This design was run with modified .lib files in place of the original ASAP7 PDK's. Gate delays, capacitances and power were changed (see the excerpt below), so these are not the results of the original ASAP7. The PDK's .lef, .gds and wire RC files are unchanged.

`src/rtl/stepper_step_decoder.sv`:
```
// stepper_step_decoder: rebuilds step position and direction from an active-low one-hot winding drive
// ports: clk; rst async high; drive_in A..D = bit 3..0; zero, clear_fault sync pulses;
//   position signed step count; dir last step direction; step_pulse one per step;
//   locked, fault state flags; fault_code 01 illegal / 10 skipped phase; stalled no step for STALL_CYCLES
module stepper_step_decoder #(
  parameter int POS_W = 16,
  parameter int FILTER_LEN = 4,
  parameter int STALL_CYCLES = 1000000
) (
  input  logic                    clk,
  input  logic                    rst,
  input  logic [3:0]              drive_in,
  input  logic                    zero,
  input  logic                    clear_fault,
  output logic signed [POS_W-1:0] position,
  output logic                    dir,
  output logic                    step_pulse,
  output logic                    locked,
  output logic                    fault,
  output logic [1:0]              fault_code,
  output logic                    stalled
);
  localparam int CW = $clog2(FILTER_LEN + 1);
  localparam int TW = $clog2(STALL_CYCLES + 1);
  localparam logic [1:0] UNLOCKED = 2'd0, LOCKED = 2'd1, FAULT = 2'd2;
  logic [3:0] s1, s2, p, acc;
  logic [CW-1:0] cnt;
  logic [TW-1:0] tmr;
  logic [1:0] state, ph, nph, delta;
  logic legal, take, fwd, rev;
  assign legal = s2 == 4'b1110 || s2 == 4'b1101 || s2 == 4'b1011 || s2 == 4'b0111;
  assign nph = {~s2[3] | ~s2[2], ~s2[3] | ~s2[1]};
  assign delta = nph - ph;
  // p holds the previous synchronized sample, so cnt tracks how long s2 has been unchanged
  assign take = s2 == p && cnt == CW'(FILTER_LEN) && s2 != acc;
  assign fwd = take && state == LOCKED && legal && delta == 2'd1;
  assign rev = take && state == LOCKED && legal && delta == 2'd3;
  assign locked = state == LOCKED;
  assign fault = state == FAULT;
  assign stalled = tmr == TW'(STALL_CYCLES);
  always_ff @(posedge clk or posedge rst) begin
    if (rst) begin
      s1 <= 4'hF;
      s2 <= 4'hF;
      p <= 4'hF;
      acc <= 4'hF;
      cnt <= '0;
      tmr <= '0;
      state <= UNLOCKED;
      ph <= '0;
      position <= '0;
      dir <= 1'b0;
      step_pulse <= 1'b0;
      fault_code <= 2'b00;
    end else begin
      s1 <= drive_in;
      s2 <= s1;
      p <= s2;
      cnt <= s2 != p ? CW'(1) : cnt == CW'(FILTER_LEN) ? cnt : cnt + CW'(1);
      acc <= take ? s2 : acc;
      ph <= take && legal && state != FAULT ? nph : ph;
      step_pulse <= fwd | rev;
      dir <= fwd | rev ? fwd : dir;
      position <= zero ? '0 : fwd ? position + POS_W'(1) : rev ? position - POS_W'(1) : position;
      // in LOCKED every accepted pattern either steps or faults, both of which restart the timer
      tmr <= state != LOCKED || take ? '0 : stalled ? tmr : tmr + TW'(1);
      if (state == FAULT) begin
        if (clear_fault) begin
          state <= UNLOCKED;
          fault_code <= 2'b00;
        end
      end else if (take && state == UNLOCKED && legal) begin
        state <= LOCKED;
      end else if (take && state == LOCKED && (!legal || delta == 2'd2)) begin
        state <= FAULT;
        fault_code <= legal ? 2'b10 : 2'b01;
      end
    end
  end
endmodule

```
`config.mk`:
```
export PLATFORM = asap7
export DESIGN_NAME = stepper_step_decoder
export DESIGN_NICKNAME = d
export VERILOG_FILES = /design/src/rtl/stepper_step_decoder.sv
export SDC_FILE = /design/constraint.sdc
export NUM_CORES = 1
export LEC_CHECK = 0
export BUFFER_PORTS_ARGS = -buffer_cell BUFx2_ASAP7_75t_R
export CAP_MARGIN = 20
export CORE_MARGIN = 1.5
export CORE_UTILIZATION = 35
export CORNER = WC
export CTS_CLUSTER_SIZE = 10
export DETAILED_ROUTE_END_ITERATION = 12
export PLACE_DENSITY = 0.66
export REMOVE_ABC_BUFFERS = 1
export SYNTH_ARGS = -nofsm -noshare
export SYNTH_HDL_FRONTEND = slang
export SYNTH_SLANG_ARGS = --single-unit
export WC_NLDM_LIB_FILES = /design/modified/asap7sc7p5t_AO_RVT_SS_nldm_211120.lib /design/modified/asap7sc7p5t_INVBUF_RVT_SS_nldm_220122.lib /design/modified/asap7sc7p5t_OA_RVT_SS_nldm_211120.lib /design/modified/asap7sc7p5t_SIMPLE_RVT_SS_nldm_211120.lib /design/modified/asap7sc7p5t_SEQ_RVT_SS_nldm_220123.lib
```
`constraint.sdc`:
```
# times in ps, capacitances in fF
create_clock -name clk -period 670 [get_ports clk]
set_clock_uncertainty 20 [all_clocks]
set_input_delay 100.5 -clock clk [delete_from_list [all_inputs] [get_ports clk]]
set_output_delay 100.5 -clock clk [all_outputs]
set_load 3 [all_outputs]
```
`asap7_excerpts/config.mk`:
```
# Some lines of asap7/config.mk
# The design's config.mk overrides what is set with ?=.
export DONT_USE_CELLS          = *x1p*_ASAP7* *xp*_ASAP7*
export DONT_USE_CELLS          += SDF* ICG*
export IO_PLACER_H             ?= M4
export IO_PLACER_V             ?= M5
export PLACE_DENSITY ?= 0.60
export MIN_ROUTING_LAYER       ?= M2
export MIN_CLK_ROUTING_LAYER   ?= M4
export MAX_ROUTING_LAYER       ?= M7
```
`asap7_excerpts/tech.lef`:
```
# Some lines of asap7/lef/asap7_tech_1x_201209.lef
LAYER M1
  TYPE ROUTING ;
  DIRECTION VERTICAL ;
  PITCH 0.036 ;
  WIDTH 0.018 ;
END M1
LAYER M2
  TYPE ROUTING ;
  DIRECTION HORIZONTAL ;
  WIDTH 0.018 ;
  PITCH 0.045 0.036 ;
END M2
LAYER M3
  TYPE ROUTING ;
  DIRECTION VERTICAL ;
  PITCH 0.036 ;
  WIDTH 0.018 ;
END M3
LAYER M4
  TYPE ROUTING ;
  DIRECTION HORIZONTAL ;
  PITCH 0.048 ;
  WIDTH 0.024 ;
END M4
LAYER M5
  TYPE ROUTING ;
  DIRECTION VERTICAL ;
  PITCH 0.048 ;
  WIDTH 0.024 ;
END M5
LAYER M6
  TYPE ROUTING ;
  DIRECTION HORIZONTAL ;
  PITCH 0.064 ;
  WIDTH 0.032 ;
END M6
LAYER M7
  TYPE ROUTING ;
  DIRECTION VERTICAL ;
  PITCH 0.064 ;
  WIDTH 0.032 ;
  TYPE ROUTING ;
  DIRECTION VERTICAL ;
END M7
# Some lines of asap7/lef/asap7sc7p5t_28_R_1x_220121a.lef
SITE asap7sc7p5t
  CLASS CORE ;
  SIZE 0.054 BY 0.270 ;
END asap7sc7p5t
```
`asap7_excerpts/setRC.tcl`:
```
# Some lines of asap7/setRC.tcl
# kohm/um and fF/um, for estimates until the routed wires are extracted.
set_layer_rc -layer M2 -resistance 4.62311E-02 -capacitance 1.84542E-01
set_layer_rc -layer M3 -resistance 3.63251E-02 -capacitance 1.53955E-01
set_layer_rc -layer M4 -resistance 2.03083E-02 -capacitance 1.89434E-01
set_layer_rc -layer M5 -resistance 1.93005E-02 -capacitance 1.71593E-01
set_layer_rc -layer M6 -resistance 1.18619E-02 -capacitance 1.76146E-01
set_layer_rc -layer M7 -resistance 1.25311E-02 -capacitance 1.47030E-01
set_wire_rc -signal -resistance 3.23151E-02 -capacitance 1.73323E-01
set_wire_rc -clock -resistance 5.13971E-02 -capacitance 1.44549E-01
```
`asap7_excerpts/modified/cells.lib`:
```
/* Modified .lib (not the original ASAP7 values) */
/* An excerpt, not the whole library; the values are the modified ones that the flow read. Cells:
   for some kinds of gate, the type with the most total area after synthesis (run 1). It also covers
   part of the worst setup path after layout (run 1). Some of that path's arcs have their delay
   table, with only the index points near the path's slews and loads. Further tables are examples,
   with their first few index points only. All files have the units and conditions of the first.
   Everything else is left out. */
/* /design/modified/asap7sc7p5t_AO_RVT_SS_nldm_211120.lib (modified) */
library (asap7sc7p5t_AO_RVT_SS_nldm_211120) {
  delay_model : table_lookup;
  capacitive_load_unit (1,ff);
  leakage_power_unit : "1pW";
  time_unit : "1ps";
  voltage_unit : "1V";
  nom_voltage : 0.63;
  lu_table_template (delay_template_7x7_x1) {
    variable_1 : input_net_transition;
    variable_2 : total_output_net_capacitance;
  }
  cell (AO21x1_ASAP7_75t_R) {
    area : 0.08748;
    leakage_power () {
      value : 2872.03;
    }
    pin (Y) {
      direction : output;
      function : "(A1 * A2) + (B)";
      timing () {
        related_pin : "A1";
        timing_sense : positive_unate;
        timing_type : combinational;
        cell_rise (delay_template_7x7_x1) {
          index_1 ("5, 10");
          index_2 ("0.72, 1.44, 2.88");
          values ( \
            "14.4729, 17.5527, 23.2268", \
            "15.2136, 18.2951, 23.9684" \
          );
        }
      }
    }
    pin (A1) {
      direction : input;
      capacitance : 0.39617;
    }
    pin (A2) {
      direction : input;
      capacitance : 0.406754;
    }
    pin (B) {
      direction : input;
      capacitance : 0.407439;
    }
  }
}
/* /design/modified/asap7sc7p5t_INVBUF_RVT_SS_nldm_220122.lib (modified) */
library (asap7sc7p5t_INVBUF_RVT_SS_nldm_211120) {
  lu_table_template (delay_template_7x7_x1) {
    variable_1 : input_net_transition;
    variable_2 : total_output_net_capacitance;
  }
  power_lut_template (power_template_7x7_x1) {
    variable_1 : input_transition_time;
    variable_2 : total_output_net_capacitance;
  }
  cell (BUFx2_ASAP7_75t_R) {
    area : 0.0729;
    leakage_power () {
      value : 2112.21;
    }
    pin (Y) {
      direction : output;
      function : "A";
      timing () {
        related_pin : "A";
        timing_sense : positive_unate;
        timing_type : combinational;
        cell_rise (delay_template_7x7_x1) {
          index_1 ("5, 10");
          index_2 ("1.44, 2.88, 5.76");
          values ( \
            "16.5968, 20.1993, 26.7685", \
            "17.8869, 21.5054, 28.007" \
          );
        }
      }
      internal_power () {
        related_pin : "A";
        rise_power (power_template_7x7_x1) {
          index_1 ("5, 10, 20");
          index_2 ("1.44, 2.88");
          values ( \
            "0.0972231, 0.101651", \
            "0.0958791, 0.100159", \
            "0.092922, 0.0965486" \
          );
        }
      }
    }
    pin (A) {
      direction : input;
      capacitance : 0.45585;
    }
  }
  cell (INVx1_ASAP7_75t_R) {
    area : 0.04374;
    leakage_power () {
      value : 1470.89;
    }
    pin (Y) {
      direction : output;
      function : "!A";
      timing () {
        related_pin : "A";
        timing_sense : negative_unate;
        timing_type : combinational;
        cell_rise (delay_template_7x7_x1) {
          index_1 ("5, 10, 20");
          index_2 ("0.72, 1.44");
          values ( \
            "9.63795, 14.1846", \
            "11.3543, 15.9323", \
            "14.7537, 19.4279" \
          );
        }
      }
    }
    pin (A) {
      direction : input;
      capacitance : 0.515102;
    }
  }
}
/* /design/modified/asap7sc7p5t_OA_RVT_SS_nldm_211120.lib (modified) */
library (asap7sc7p5t_OA_RVT_SS_nldm_211120) {
  lu_table_template (delay_template_7x7_x1) {
    variable_1 : input_net_transition;
    variable_2 : total_output_net_capacitance;
  }
  cell (OA21x2_ASAP7_75t_R) {
    area : 0.10206;
    leakage_power () {
      value : 5240.93;
    }
    pin (Y) {
      direction : output;
      function : "(A1 * B) + (A2 * B)";
      timing () {
        related_pin : "A1";
        timing_sense : positive_unate;
        timing_type : combinational;
        cell_rise (delay_template_7x7_x1) {
          index_1 ("5, 10");
          index_2 ("1.44, 2.88, 5.76");
          values ( \
            "24.1578, 28.7996, 36.9013", \
            "25.3827, 30.0309, 38.1352" \
          );
        }
      }
    }
    pin (A1) {
      direction : input;
      capacitance : 0.446314;
    }
    pin (A2) {
      direction : input;
      capacitance : 0.472344;
    }
    pin (B) {
      direction : input;
      capacitance : 0.462499;
    }
  }
}
/* /design/modified/asap7sc7p5t_SIMPLE_RVT_SS_nldm_211120.lib (modified) */
library (asap7sc7p5t_SIMPLE_RVT_SS_nldm_211120) {
  lu_table_template (delay_template_7x7_x1) {
    variable_1 : input_net_transition;
    variable_2 : total_output_net_capacitance;
  }
  power_lut_template (power_template_7x7_x1) {
    variable_1 : input_transition_time;
    variable_2 : total_output_net_capacitance;
  }
  cell (AND3x1_ASAP7_75t_R) {
    area : 0.08748;
    leakage_power () {
      value : 3241.77;
    }
    pin (Y) {
      direction : output;
      function : "(A * B * C)";
      timing () {
        related_pin : "C";
        timing_sense : positive_unate;
        timing_type : combinational;
        cell_rise (delay_template_7x7_x1) {
          index_1 ("20, 40");
          index_2 ("0.72, 1.44");
          values ( \
            "30.3413, 35.0961", \
            "33.3994, 38.1726" \
          );
        }
      }
      internal_power () {
        related_pin : "C";
        rise_power (power_template_7x7_x1) {
          index_1 ("5, 10, 20");
          index_2 ("0.72, 1.44");
          values ( \
            "0.0912712, 0.0946629", \
            "0.089093, 0.0924094", \
            "0.0860589, 0.0891652" \
          );
        }
      }
    }
    pin (A) {
      direction : input;
      capacitance : 0.433448;
    }
    pin (B) {
      direction : input;
      capacitance : 0.403795;
    }
    pin (C) {
      direction : input;
      capacitance : 0.403171;
    }
  }
  cell (FAx1_ASAP7_75t_R) {
    area : 0.20412;
    leakage_power () {
      value : 3391.4;
    }
    pin (CON) {
      direction : output;
      function : "(!A * !B) + (!A * !CI) + (!B * !CI)";
      timing () {
        related_pin : "A";
        timing_sense : negative_unate;
        timing_type : combinational;
        cell_rise (delay_template_7x7_x1) {
          index_1 ("5, 10, 20");
          index_2 ("0.72, 1.44, 2.88");
          values ( \
            "28.4436, 37.543, 55.5889", \
            "30.1051, 39.2323, 57.3215", \
            "33.0399, 42.1996, 60.2718" \
          );
        }
      }
    }
    pin (SN) {
      direction : output;
      function : "(A * B * !CI) + (A * !B * CI) + (!A * B * CI) + (!A * !B * !CI)";
    }
    pin (A) {
      direction : input;
      capacitance : 1.71505;
    }
    pin (B) {
      direction : input;
      capacitance : 1.87657;
    }
    pin (CI) {
      direction : input;
      capacitance : 1.42402;
    }
  }
  cell (NAND2x1_ASAP7_75t_R) {
    area : 0.08748;
    leakage_power () {
      value : 1733.83;
    }
    pin (Y) {
      direction : output;
      function : "(!A) + (!B)";
      timing () {
        related_pin : "B";
        timing_sense : negative_unate;
        timing_type : combinational;
        cell_rise (delay_template_7x7_x1) {
          index_1 ("10, 20");
          index_2 ("0.72, 1.44");
          values ( \
            "11.5877, 15.698", \
            "14.5648, 18.5254" \
          );
        }
      }
    }
    pin (A) {
      direction : input;
      capacitance : 0.721421;
    }
    pin (B) {
      direction : input;
      capacitance : 0.721066;
    }
  }
  cell (NOR2x1_ASAP7_75t_R) {
    area : 0.08748;
    leakage_power () {
      value : 1798.86;
    }
    pin (Y) {
      direction : output;
      function : "(!A * !B)";
      timing () {
        related_pin : "A";
        timing_sense : negative_unate;
        timing_type : combinational;
        cell_rise (delay_template_7x7_x1) {
          index_1 ("5, 10, 20");
          index_2 ("0.72, 1.44, 2.88");
          values ( \
            "10.1796, 13.5742, 20.2893", \
            "11.3711, 14.7908, 21.5335", \
            "13.4336, 16.8789, 23.6626" \
          );
        }
      }
    }
    pin (A) {
      direction : input;
      capacitance : 0.78037;
    }
    pin (B) {
      direction : input;
      capacitance : 0.793193;
    }
  }
  cell (OR3x1_ASAP7_75t_R) {
    area : 0.08748;
    leakage_power () {
      value : 2451.55;
    }
    pin (Y) {
      direction : output;
      function : "(A) + (B) + (C)";
    }
    pin (A) {
      direction : input;
      capacitance : 0.61508;
    }
    pin (B) {
      direction : input;
      capacitance : 0.572211;
    }
    pin (C) {
      direction : input;
      capacitance : 0.572795;
    }
  }
  cell (OR4x2_ASAP7_75t_R) {
    area : 0.11664;
    pin (Y) {
      direction : output;
      function : "(A) + (B) + (C) + (D)";
      timing () {
        related_pin : "D";
        timing_sense : positive_unate;
        timing_type : combinational;
        cell_fall (delay_template_7x7_x1) {
          index_1 ("20, 40");
          index_2 ("1.44, 2.88");
          values ( \
            "77.8858, 85.66", \
            "81.2015, 88.9675" \
          );
        }
      }
    }
    pin (A) {
      direction : input;
      capacitance : 0.618694;
    }
    pin (B) {
      direction : input;
      capacitance : 0.5687;
    }
    pin (C) {
      direction : input;
      capacitance : 0.566044;
    }
    pin (D) {
      direction : input;
      capacitance : 0.586079;
    }
  }
  cell (OR5x2_ASAP7_75t_R) {
    area : 0.13122;
    pin (Y) {
      direction : output;
      function : "(A) + (B) + (C) + (D) + (E)";
      timing () {
        related_pin : "E";
        timing_sense : positive_unate;
        timing_type : combinational;
        cell_fall (delay_template_7x7_x1) {
          index_1 ("40, 80");
          index_2 ("1.44, 2.88");
          values ( \
            "98.4753, 107.118", \
            "103.896, 112.538" \
          );
        }
      }
    }
    pin (A) {
      direction : input;
      capacitance : 0.540263;
    }
    pin (B) {
      direction : input;
      capacitance : 0.483922;
    }
    pin (C) {
      direction : input;
      capacitance : 0.482072;
    }
    pin (D) {
      direction : input;
      capacitance : 0.484697;
    }
    pin (E) {
      direction : input;
      capacitance : 0.526984;
    }
  }
  cell (TIEHIx1_ASAP7_75t_R) {
    area : 0.04374;
    leakage_power () {
      value : 1.64764;
    }
    pin (H) {
      direction : output;
      function : "1";
    }
  }
  cell (XNOR2x2_ASAP7_75t_R) {
    area : 0.16038;
    leakage_power () {
      value : 7707.91;
    }
    pin (Y) {
      direction : output;
      function : "(A * B) + (!A * !B)";
      timing () {
        related_pin : "A";
        timing_sense : positive_unate;
        timing_type : combinational;
        when : "B";
        cell_rise (delay_template_7x7_x1) {
          index_1 ("5, 10");
          index_2 ("1.44, 2.88");
          values ( \
            "36.4153, 43.1357", \
            "37.9265, 44.6494" \
          );
        }
      }
    }
    pin (A) {
      direction : input;
      capacitance : 0.793928;
    }
    pin (B) {
      direction : input;
      capacitance : 0.755736;
    }
  }
}
/* /design/modified/asap7sc7p5t_SEQ_RVT_SS_nldm_220123.lib (modified) */
library (asap7sc7p5t_SEQ_RVT_SS_nldm_220123) {
  lu_table_template (delay_template_7x7) {
    variable_1 : input_net_transition;
    variable_2 : total_output_net_capacitance;
  }
  power_lut_template (passive_power_template_7x1) {
    variable_1 : input_transition_time;
  }
  cell (DFFASRHQNx1_ASAP7_75t_R) {
    area : 0.37908;
    leakage_power () {
      value : 6487.11;
    }
    pin (QN) {
      direction : output;
      function : "IQN";
      timing () {
        related_pin : "CLK";
        timing_sense : non_unate;
        timing_type : rising_edge;
        cell_fall (delay_template_7x7) {
          index_1 ("10, 20, 40");
          index_2 ("0.72, 1.44");
          values ( \
            "80.5339, 89.7206", \
            "84.1614, 93.3251", \
            "90.9286, 100.091" \
          );
        }
      }
    }
    pin (CLK) {
      direction : input;
      capacitance : 0.451341;
      internal_power () {
        when : "(!D * !RESETN * !SETN * !QN)";
        rise_power (passive_power_template_7x1) {
          index_1 ("5, 10, 20");
          values ( \
            "0.2059, 0.204375, 0.20196" \
          );
        }
      }
    }
    pin (D) {
      direction : input;
      capacitance : 0.548923;
    }
    pin (RESETN) {
      direction : input;
      capacitance : 0.732186;
    }
    pin (SETN) {
      direction : input;
      capacitance : 1.06747;
    }
    ff (IQN,IQNN) {
      clear : "!SETN";
      clocked_on : "CLK";
      next_state : "!D";
      preset : "!RESETN";
    }
  }
}
```
# results with the modified .lib
== Use of the excerpt's cells after synthesis (run 1) ==
{| class="wikitable"
|+ Cells by type
! cell !! number !! area of all instances (um^2)
|-
| DFFASRHQNx1 || 63 || 23.882
|-
| BUFx2 || 47 || 3.426
|-
| AND3x1 || 35 || 3.062
|-
| XNOR2x2 || 17 || 2.726
|-
| NAND2x1 || 27 || 2.362
|-
| INVx1 || 48 || 2.100
|-
| OR3x1 || 20 || 1.750
|-
| AO21x1 || 17 || 1.487
|-
| OA21x2 || 14 || 1.429
|-
| NOR2x1 || 7 || 0.612
|-
| OR4x2 || 2 || 0.233
|-
| FAx1 || 1 || 0.204
|-
| OR5x2 || 1 || 0.131
|-
| TIEHIx1 || 1 || 0.044
|-
| types not in the excerpt (20) || 103 || 11.956
|-
| all cells || 403 || 55.404
|}

== Cell delays on the worst setup path of the routed design (run 1) ==
Loads are pin plus wire capacitance. Wire resistance can move a delay away from a plain table lookup.

* Path kind: reg2reg
* Clock arrival at the launching flip-flop: 59.2 ps

{| class="wikitable"
|+ Arc by arc
! cell !! timing arc !! edge in and out !! input wire delay (ps) !! slew at the input (ps) !! load capacitance (fF) !! cell delay (ps) !! arrival at the output (ps)
|-
| DFFASRHQNx1 || CLK to QN || rise to fall || 0.0 || 23.1 || 1.28 || 92.2 || 151.4
|-
| OR5x2 || E to Y || fall to fall || 0.1 || 41.3 || 1.42 || 98.5 || 250.0
|-
| OR4x2 || D to Y || fall to fall || 0.1 || 33.6 || 1.30 || 79.4 || 329.5
|-
| OR3x1 || C to Y || fall to fall || 0.1 || 28.4 || 1.31 || 55.5 || 385.2
|-
| OR4x2 || D to Y || fall to fall || 0.1 || 27.2 || 1.34 || 78.5 || 463.7
|-
| OR3x1 || A to Y || fall to fall || 0.1 || 28.6 || 2.46 || 60.8 || 524.7
|-
| OR3x1 || C to Y || fall to fall || 0.3 || 39.7 || 1.34 || 57.9 || 582.9
|-
| OR2x2 || B to Y || fall to fall || 0.1 || 27.6 || 1.25 || 42.9 || 625.9
|-
| NAND2x1 || B to Y || fall to rise || 0.1 || 18.1 || 0.48 || 12.7 || 638.6
|-
| AND3x1 || C to Y || rise to rise || 0.0 || 21.4 || 0.62 || 29.9 || 668.6
|}

* Data arrival time: 668.6 ps
* Data required time: 679.5 ps
* Slack: 10.8 ps

# results with the modified .lib
==> impl_metrics.ini, run 1 <==
[timing]
layout_min_cycle_time_ps = 659
worst_slew_pin_slew_ps = 193
hold_viol_final = 0
fmax_mhz = 1520
slew_headroom_pct = 39.6
slew_violations = 0
timing.setup.tns_ps = 0
setup_viol = 0
finalCritPeriodShare_pct = 98.4
rsz0062_at_grt = yes

[clocking]
cts_root_buf = BUFx4
clkSinkCount = 63
clkLatencyLatePin_ps = 60
post_cts_resized = 0
htree_levels = 3
tritoncts = done
clk_pin_slew_ps = 23
cts_buffers = 9
cts_buffer_depth = 2

[critical_path]
crit_chain = OR5x2 > OR4x2 > OR3x1 > OR4x2 > OR3x1 > OR3x1 > OR2x2 > NAND2x1 > AND3x1
crit_required_ps = 679
crit_path_end_kind = flip-flop
crit_path_max_incr_delay_ps = 98
rr_worst_depth = 9
critical_path.max_fanout = 4
crit_top_cell = OR3x1
cp.arrival_ps = 669
cp-start-kind = flip-flop
critPathKind = flip-flop to flip-flop
slowest_stage = OR5x2

[placed_design]
place_hpwl_um = 748
port_buffers = 30
dpl_cell_area_um2 = 62.6
globalplace.congestion = 0.532

[final_layout]
final_cell_mix = DFFASRHQNx1, TIEHIx1, INVx1, BUFx3, AND3x1
seq_area_um2 = 23.9
fin_nets = 507
syn2layout_area_growth_pct = 16.7
fin_area_um2 = 64.7
antenna_cells = 0
multi_input_area_um2 = 25.9
fillCellCount = 746
drive_gt1_share_pct = 33.2

[detailed_routing]
drc = 0
wl_m2_um = 386
ant_nets = 0
first_pass_iters = 2
wl_mm = 1.02
vias_per_cell = 6.38
m3_wirelength_um = 516
wl_m4_um = 83
routedWlPerCell_um = 1.71
dr.first_iter.drc_count = 71
via_count = 3797

[power_and_ir_drop]
pwr-share-comb_pct = 11.3
p_leak_nw = 1390
power_frac_seq_pct = 44.4
ir_worst_vdd_mv = 0.590
swShare_pct = 34.6
clkPwrFrac_pct = 44.3
p_per_area_nw_per_um2 = 1840
internal_power_uw = 76.5
p_switching_uw = 41.2

[min_path]
hold_path_class = input port to flip-flop
hold_depth = 1

[floorplanning]
die_x_um = 15.6
io_pins = 31
rows = 46
start_util_pct = 35.6
die_area_um2 = 243
core_um2 = 156
die_h_um = 15.6

[synth]
synth.distinct_cells = 34
ys_ff_latch = 63
ys_seq_area_share_pct = 43.1
netlist.area_leader.share_pct = 43.1
synthesis.area_um2 = 55.4
synth_cells = 403
yosysTopAreaCell = DFFASRHQNx1
avgSynthCellArea_um2 = 0.137
synth_area_leaders = DFFASRHQNx1, BUFx2, AND3x1
yosysWarnings = 1

[global_route]
grt-ovfl-total = 0
grt_use_total_pct = 5.13
grt_first_pass_wirelength_mm = 1.63
grt_pass1_vias = 3444
grt_max_degree = 40

[run]
max-cap-violations = 0

[run_status]
status = complete, no violations
sequential cells by signal (all words and copies together), names as in the netlist:
| name | cells |
|---|---|
| acc | 4 |
| cnt | 3 |
| dir | 1 |
| fault_code | 2 |
| p | 4 |
| ph | 2 |
| position | 16 |
| s1 | 4 |
| s2 | 4 |
| state | 2 |
| step_pulse | 1 |
| tmr | 20 |
final timing paths:
kind | from | end | slack [ps]
setup / recovery | tmr[4] | tmr[18] | 11
hold / removal | drive_in[3] | s1[3] | 13
setup reg to reg | tmr[4] | tmr[18] | 11
hold reg to reg | s1[2] | s2[2] | 44
max in group asynchronous | rst | p[1] | 442
min in group asynchronous | rst | tmr[2] | 59
power by group through the flow:
stage,registers [mW],logic [mW],clock network (mW)
after floorplan,0.0543,0.00955,0
after global placement,0.0540,0.0130,0
after detailed placement,0.0540,0.0133,0
after CTS,0.0529,0.0133,0.0539
after global routing,0.0529,0.0142,0.0570
final,0.0528,0.0135,0.0528
kinds of logic after synthesis:
kind of cell / count (synthesis) / share of synthesized area (%)
other: 1 / 0.0789
AND/OR/NAND/NOR: 160 / 27.6
flip-flops: 63 / 43.1
AO/OA/AOI/OAI: 55 / 10.9
adder cells (fa/ha/maj): 1 / 0.368
XOR/XNOR: 27 / 7.84
buffers and inverters: 96 / 10.1
area by class of cell:
| class | instances | area share (%) |
|---|---|---|
| clock inverter | 3 | 0.383 |
| multi-input combinational | 243 | 40.0 |
| tie | 63 | 4.26 |
| timing repair buffer | 69 | 8.84 |
| tap | 92 | 4.15 |
| sequential | 63 | 36.9 |
| clock buffer | 13 | 2.01 |
| inverter | 49 | 3.40 |
cells in the mapped netlist:
library cell	number
XOR2x2	9
OR5x1	7
NOR2x1	7
OR3x1	20
OR2x4	4
XNOR2x2	17
INVx3	1
AND3x1	35
DFFASRHQNx1	63
OA21x2	14
AND5x1	4
NOR3x1	2
BUFx2	47
OR4x2	2
OR4x1	11
OR5x2	1
OAI21x1	11
FAx1	1
AO21x1	17
AOI21x1	3
AOI211x1	3
AND4x2	1
OA31x2	1
AND2x4	1
TIEHIx1	1
NAND2x1	27
AND2x2	17
OR2x2	7
AND4x1	11
OA211x2	5
INVx1	48
OA22x2	1
NAND3x1	3
XNOR2x1	1
metal layers:
metal | GRT usage (%) | vias up | share of wire (%)
M7 | 0 | - | 0
M5 | 1.74 | 0 | 2.9
M6 | 0 | 0 | 0
M2 | 11.2 | 2135 | 38
M3 | 10.3 | 173 | 51
M1 | - | 1449 | -
M4 | 1.75 | 40 | 8.2
stage by stage:
| stage | util, % | total power, mW | hold WS [ps] | worst slack [ps] | cells |
|---|---|---|---|---|---|
| after global routing | 41.6 | 0.124 | 7.81 | -6.88 | 595 |
| after detailed placement | 40.2 | 0.0672 | 46.5 | 6.52 | 573 |
| after global placement | 40.2 | 0.0670 | 45.1 | 7.93 | 573 |
| final | 41.6 | 0.119 | 13.2 | 10.8 | 595 |
| after floorplan | - | 0.0639 | 45.0 | -128 | 418 |
| after CTS | 41.2 | 0.120 | 11.1 | 1.73 | 589 |
repair_timing:
action	4_1_cts	5_1_grt
setup buffers	0	6
hold buffers	0	0
setup endpoints to repair	0	3
worst max-delay path: cells and delay by family, from the launching register on:
family	cells	cell delay, ps
AND/OR/NAND/NOR	9	516
flip-flops	1	92
Note: power is estimated with default switching activity, not from simulation.
==> inputs of run 2 (changes only) <==
--- a/config.mk
+++ b/config.mk
@@ -12,7 +12,7 @@
 export CORNER = WC
 export CTS_CLUSTER_SIZE = 10
 export DETAILED_ROUTE_END_ITERATION = 12
-export PLACE_DENSITY = 0.66
+export PLACE_DENSITY = 0.64
 export REMOVE_ABC_BUFFERS = 1
 export SYNTH_ARGS = -nofsm -noshare
 export SYNTH_HDL_FRONTEND = slang
==> constraint.sdc (replaced) <==
# times in ps, capacitances in fF
create_clock -name clk -period 764 [get_ports clk]
set_clock_uncertainty 20 [all_clocks]
set_input_delay 114.6 -clock clk [delete_from_list [all_inputs] [get_ports clk]]
set_output_delay 114.6 -clock clk [all_outputs]
set_load 3 [all_outputs]
# results with the modified .lib
==> run 2 against run 1 <==
Against the previous run: flip-flop and latch count is the same; core utilization down 1.5 points; register-to-register slack better by 15 ps; critical path depth unchanged; via count decreased by 5.3%; final area is 3.6% lower; non-clock buffer count down 29; combinational power fell by 20%; critical path type unchanged.
==> impl_metrics.ini, run 2 (synthesis results as in run 1) <==
[detailed_routing]
via_count = 3597
first_pass_iters = 3
ant_nets = 0
routedWlPerCell_um = 1.74
drc = 0
vias_per_cell = 6.36
dr.first_iter.drc_count = 107
wl_um = 984

[critical_path]
rrSetupSlack_ps = 26
crit_required_ps = 775
critical_path.max_fanout = 5
crit_path_end = tmr[18]
critPathKind = flip-flop to flip-flop
crit_chain = OR5x2 > OR4x2 > OR3x1 > OR4x2 > OR3x1 > OR3x1 > OR2x2 > NAND2x1 > AND3x1
crit_top_cell = OR3x1
crit_path_end_kind = flip-flop
slowest_stage = OR5x2
rr_worst_depth = 9
cp.arrival_ps = 749
setup.worst_path.start = tmr[2]
crit_path_max_incr_delay_ps = 111
r2r_end = tmr[18]
r2r_start = tmr[2]
cp-start-kind = flip-flop

[global_route]
grt_use_total_pct = 5.08
grt_pass1_vias = 3314
use_m2_pct = 11.1
busiest_layer = M2
grt-ovfl-total = 0
grtUsagem4_pct = 1.60
use_m3_pct = 10.1
grt_max_degree = 36
grt_first_pass_wirelength_mm = 1.61

[final_layout]
fin_nets = 478
reg_top3 = tmr: 20 flops, position: 16 flops
largest_reg_flops = 20
antenna_cells = 0
largest-register = tmr
final_cell_mix = DFFASRHQNx1, TIEHIx1, INVx1, AND3x1, BUFx2
syn2layout_area_growth_pct = 12.5
fillCellCount = 791
final_util_pct = 40.1
drive_gt1_share_pct = 29.1

[floorplanning]
die_h_um = 15.6
io_pins = 31
start_util_pct = 35.6
die_area_um2 = 243
die_x_um = 15.6
rows = 46
core_um2 = 156

[timing]
worst_slew_pin_slew_ps = 183
setup_viol = 0
layout_min_cycle_time_ps = 738
slew_violations = 0
rsz0062_at_grt = no
hold_viol_final = 0
finalCritPeriodShare_pct = 96.6
fmax_mhz = 1360
slew_headroom_pct = 43.0
fin_ws_ps = 26.2

[clocking]
cts_buffer_depth = 2
cts_buffers = 9
clk_pin_slew_ps = 25
cts_root_buf = BUFx4
post_cts_resized = 0
cts_setup_buffers = 0
clkSinkCount = 63
htree_levels = 3
clkLatencyLatePin_ps = 60
tritoncts = done
postCtsHoldBufs = 0

[power_and_ir_drop]
p_per_area_nw_per_um2 = 1710
ir_worst_vdd_mv = 0.561
p_total_uw = 107
p_leak_nw = 1330

[run]
max-cap-violations = 0

[min_path]
hold_path_class = input port to flip-flop

[placed_design]
post-place-ws_ps = 33.9
globalplace.congestion = 0.521
port_buffers = 30
place_hpwl_um = 737

[run_status]
status = complete, no violations
## run 2: cell count changes in the layout (fill, tap and decap cells not counted)
cell          delta
BUFx2            -2
BUFx3           -27
BUFx4f           -1
BUFx6f           -2
INVx6            +1
CKINVDCx6p67     +1
INVx3            -2
INVx4            +3
## run 2: how the worst min path moves through the flow
stage	startpoint	slack [ps]	cells past startpoint	to
2_1_floorplan	s1[0]	45	1	s2[0]
3_5_place_dp	s1[1]	46	1	s2[1]
6_report	drive_in[3]	26	1	s1[3]
4_1_cts	drive_in[3]	24	1	s1[3]
3_3_place_gp	s1[1]	45	1	s2[1]
5_1_grt	drive_in[0]	20	1	s1[0]
## run 2: through the flow
step,TNS (ps),cell area [um2],cells,hold WS (ps)
detailed placement,0,60.5,550,45.6
CTS,0,62.3,566,23.7
floorplan,-56.7,54.7,418,45.0
global placement,0,60.5,550,45.2
finish,0,62.3,566,26.2
global route,0,62.3,566,19.9
## run 2: worst max-delay path, delay by kind of cell, from the launching register on
| kind | cells | cell delay, ps |
|---|---|---|
| flip-flops | 1 | 109 |
| AND/OR/NAND/NOR | 9 | 578 |
## run 2: final cells by class
type	count	area [um2]	share of cell area, %
clock buffers	10	1.04	1.66
clock inverters	6	0.831	1.33
inverters	49	2.20	3.53
multi-input cells	243	25.9	41.5
flip-flops and latches	63	23.9	38.3
well taps	92	2.68	4.30
tie cells	63	2.76	4.42
repair buffers	40	3.06	4.91
## run 2: metal layers
layer,share of wire [%],wire [um],up-vias
M6,0,0,0
M7,0,0,-
M4,5.6,55,33
M3,51,505,145
M5,3.3,32,0
M1,-,-,1391
M2,40,390,2028
## run 2: power by group
part	switching (mW)	leakage [nW]	internal (mW)
Combinational	0.00647	1090	0.00328
Sequential	0.000871	199	0.0454
Clock	0.0315	40.6	0.0180
==> inputs of run 3 (changes only) <==
--- a/config.mk
+++ b/config.mk
@@ -12,7 +12,6 @@
 export CORNER = WC
 export CTS_CLUSTER_SIZE = 10
 export DETAILED_ROUTE_END_ITERATION = 12
-export PLACE_DENSITY = 0.64
 export REMOVE_ABC_BUFFERS = 1
 export SYNTH_ARGS = -nofsm -noshare
 export SYNTH_HDL_FRONTEND = slang
# results with the modified .lib
==> run 3 against run 2 <==
Against the previous run: critical path depth did not move; die area did not move; routed wire length fell by 1.9%; worst hold slack improved by 0.54 ps; via count did not move; sequential share of layout area barely moved; non-clock buffer count rose by 1; final area barely moved; maximum frequency barely moved; clock-buffer cell count rose by 1; critical path type unchanged; critical endpoint unchanged; highest routed layer unchanged.
==> impl_metrics.ini, run 3 (synthesis results as in run 1) <==
[detailed_routing]
routedWlPerCell_um = 1.70
wl_m4_um = 62
wl_um = 965
m3_wirelength_um = 481
vias_per_cell = 6.34
ant_nets = 0
via_count = 3597
drc = 0
dr.first_iter.drc_count = 58
first_pass_iters = 4
wl_m2_um = 394

[placed_design]
place_inst = 551
port_buffers = 30
place_hpwl_um = 711
post-place-ws_ps = 29.6
globalplace.congestion = 0.516

[clocking]
cts_buffers = 9
clkLatencyLatePin_ps = 60
cts_root_buf = BUFx4
post_cts_resized = 0
clkSinkCount = 63
tritoncts = done
cts_buffer_depth = 2
postCtsHoldBufs = 0
cts_setup_buffers = 0
htree_levels = 3
clk_pin_slew_ps = 23

[final_layout]
antenna_cells = 0
drive_gt1_share_pct = 29.3
fillCellCount = 814
final_cell_mix = DFFASRHQNx1, TIEHIx1, INVx1, AND3x1, BUFx2
final_cells = 567
reg_top3 = tmr: 20 flops, position: 16 flops
largest_reg_flops = 20
largest-register = tmr
fin_nets = 479
syn2layout_area_growth_pct = 12.5
final_util_pct = 40.0

[timing]
fin_ws_ps = 26.8
slew_violations = 0
hold_viol_final = 0
layout_min_cycle_time_ps = 737
setup_viol = 0
fmax_mhz = 1360
finalCritPeriodShare_pct = 96.5
slew_headroom_pct = 51.3
rsz0062_at_grt = no
worst_slew_pin_slew_ps = 156

[power_and_ir_drop]
p_leak_nw = 1320
ir_worst_vdd_mv = 0.493
p_per_area_nw_per_um2 = 1670
p_total_uw = 104

[floorplanning]
die_h_um = 15.6
die_area_um2 = 243
io_pins = 31
core_um2 = 156
rows = 46
start_util_pct = 35.6
die_x_um = 15.6

[critical_path]
r2r_end = tmr[18]
critical_path.max_fanout = 5
r2r_start = tmr[2]
crit_path_end_kind = flip-flop
crit_path_end = tmr[18]
rrSetupSlack_ps = 27
cp-start-kind = flip-flop
critPathKind = flip-flop to flip-flop
crit_required_ps = 774
setup.worst_path.start = tmr[2]
rr_worst_depth = 9
cp.arrival_ps = 747

[min_path]
hold_start = drive_in[3]
hold_path_class = input port to flip-flop

[global_route]
grt_pass1_vias = 3329
grt_use_total_pct = 5.01
grt_max_degree = 39
grt-ovfl-total = 0
grt_first_pass_wirelength_mm = 1.59

[run_status]
status = complete, no violations

[run]
max-cap-violations = 0
[run 3: cell types whose count changed in the layout (fill, tap and decap cells not counted), sizes merged]
cell / before / now
BUF: 50 / 52
INV: 54 / 53
[run 3: worst max-delay path, cell delays in order (launching register included)]
cell         delay [ps]
DFFASRHQNx1         108
OR5x2               111
OR4x2                88
OR3x1                69
OR4x2                90
OR3x1                70
OR3x1                63
OR2x2                45
NAND2x1              13
AND3x1               30
[run 3: final cells by class]
| class | instances | area [um2] | area share [%] |
|---|---|---|---|
| repair buffers | 41 | 3.15 | 5.05 |
| tie cells | 63 | 2.76 | 4.42 |
| clock buffers | 11 | 1.11 | 1.78 |
| clock inverters | 5 | 0.656 | 1.05 |
| inverters | 49 | 2.20 | 3.53 |
| well taps | 92 | 2.68 | 4.31 |
| multi-input cells | 243 | 25.9 | 41.5 |
| flip-flops and latches | 63 | 23.9 | 38.3 |
[run 3: stage by stage]
stage | instance area [um2] | hold slack [ps] | TNS (ps)
final | 62.3 | 26.7 | 0
after global routing | 62.3 | 20.7 | 0
after CTS | 62.3 | 23.7 | 0
after detailed placement | 60.6 | 46.7 | 0
after global placement | 60.6 | 45.4 | 0
after floorplan | 54.7 | 45.0 | -56.7
[run 3: worst min-delay path by stage]
stage,endpoint,slack (ps),depth (start not counted)
6_report,s1[3],27,1
3_3_place_gp,s2[2],45,1
5_1_grt,s1[0],21,1
3_5_place_dp,s2[2],47,1
2_1_floorplan,s2[0],45,1
4_1_cts,s1[0],24,1
[run 3: report_power, final]
part	internal, mW	switching [mW]	total, mW
clock network	0.0172	0.0298	0.0471
logic	0.00328	0.00644	0.0108
registers	0.0454	0.000810	0.0464
[run 3: per-layer routing]
layer	up-vias	part of all wire [%]	GRT usage, %
M1	1394	-	-
M2	2028	41	11.1
M3	142	50	9.77
M4	33	6.4	1.76
M5	0	2.8	1.78
M6	0	0	0
M7	-	0	0
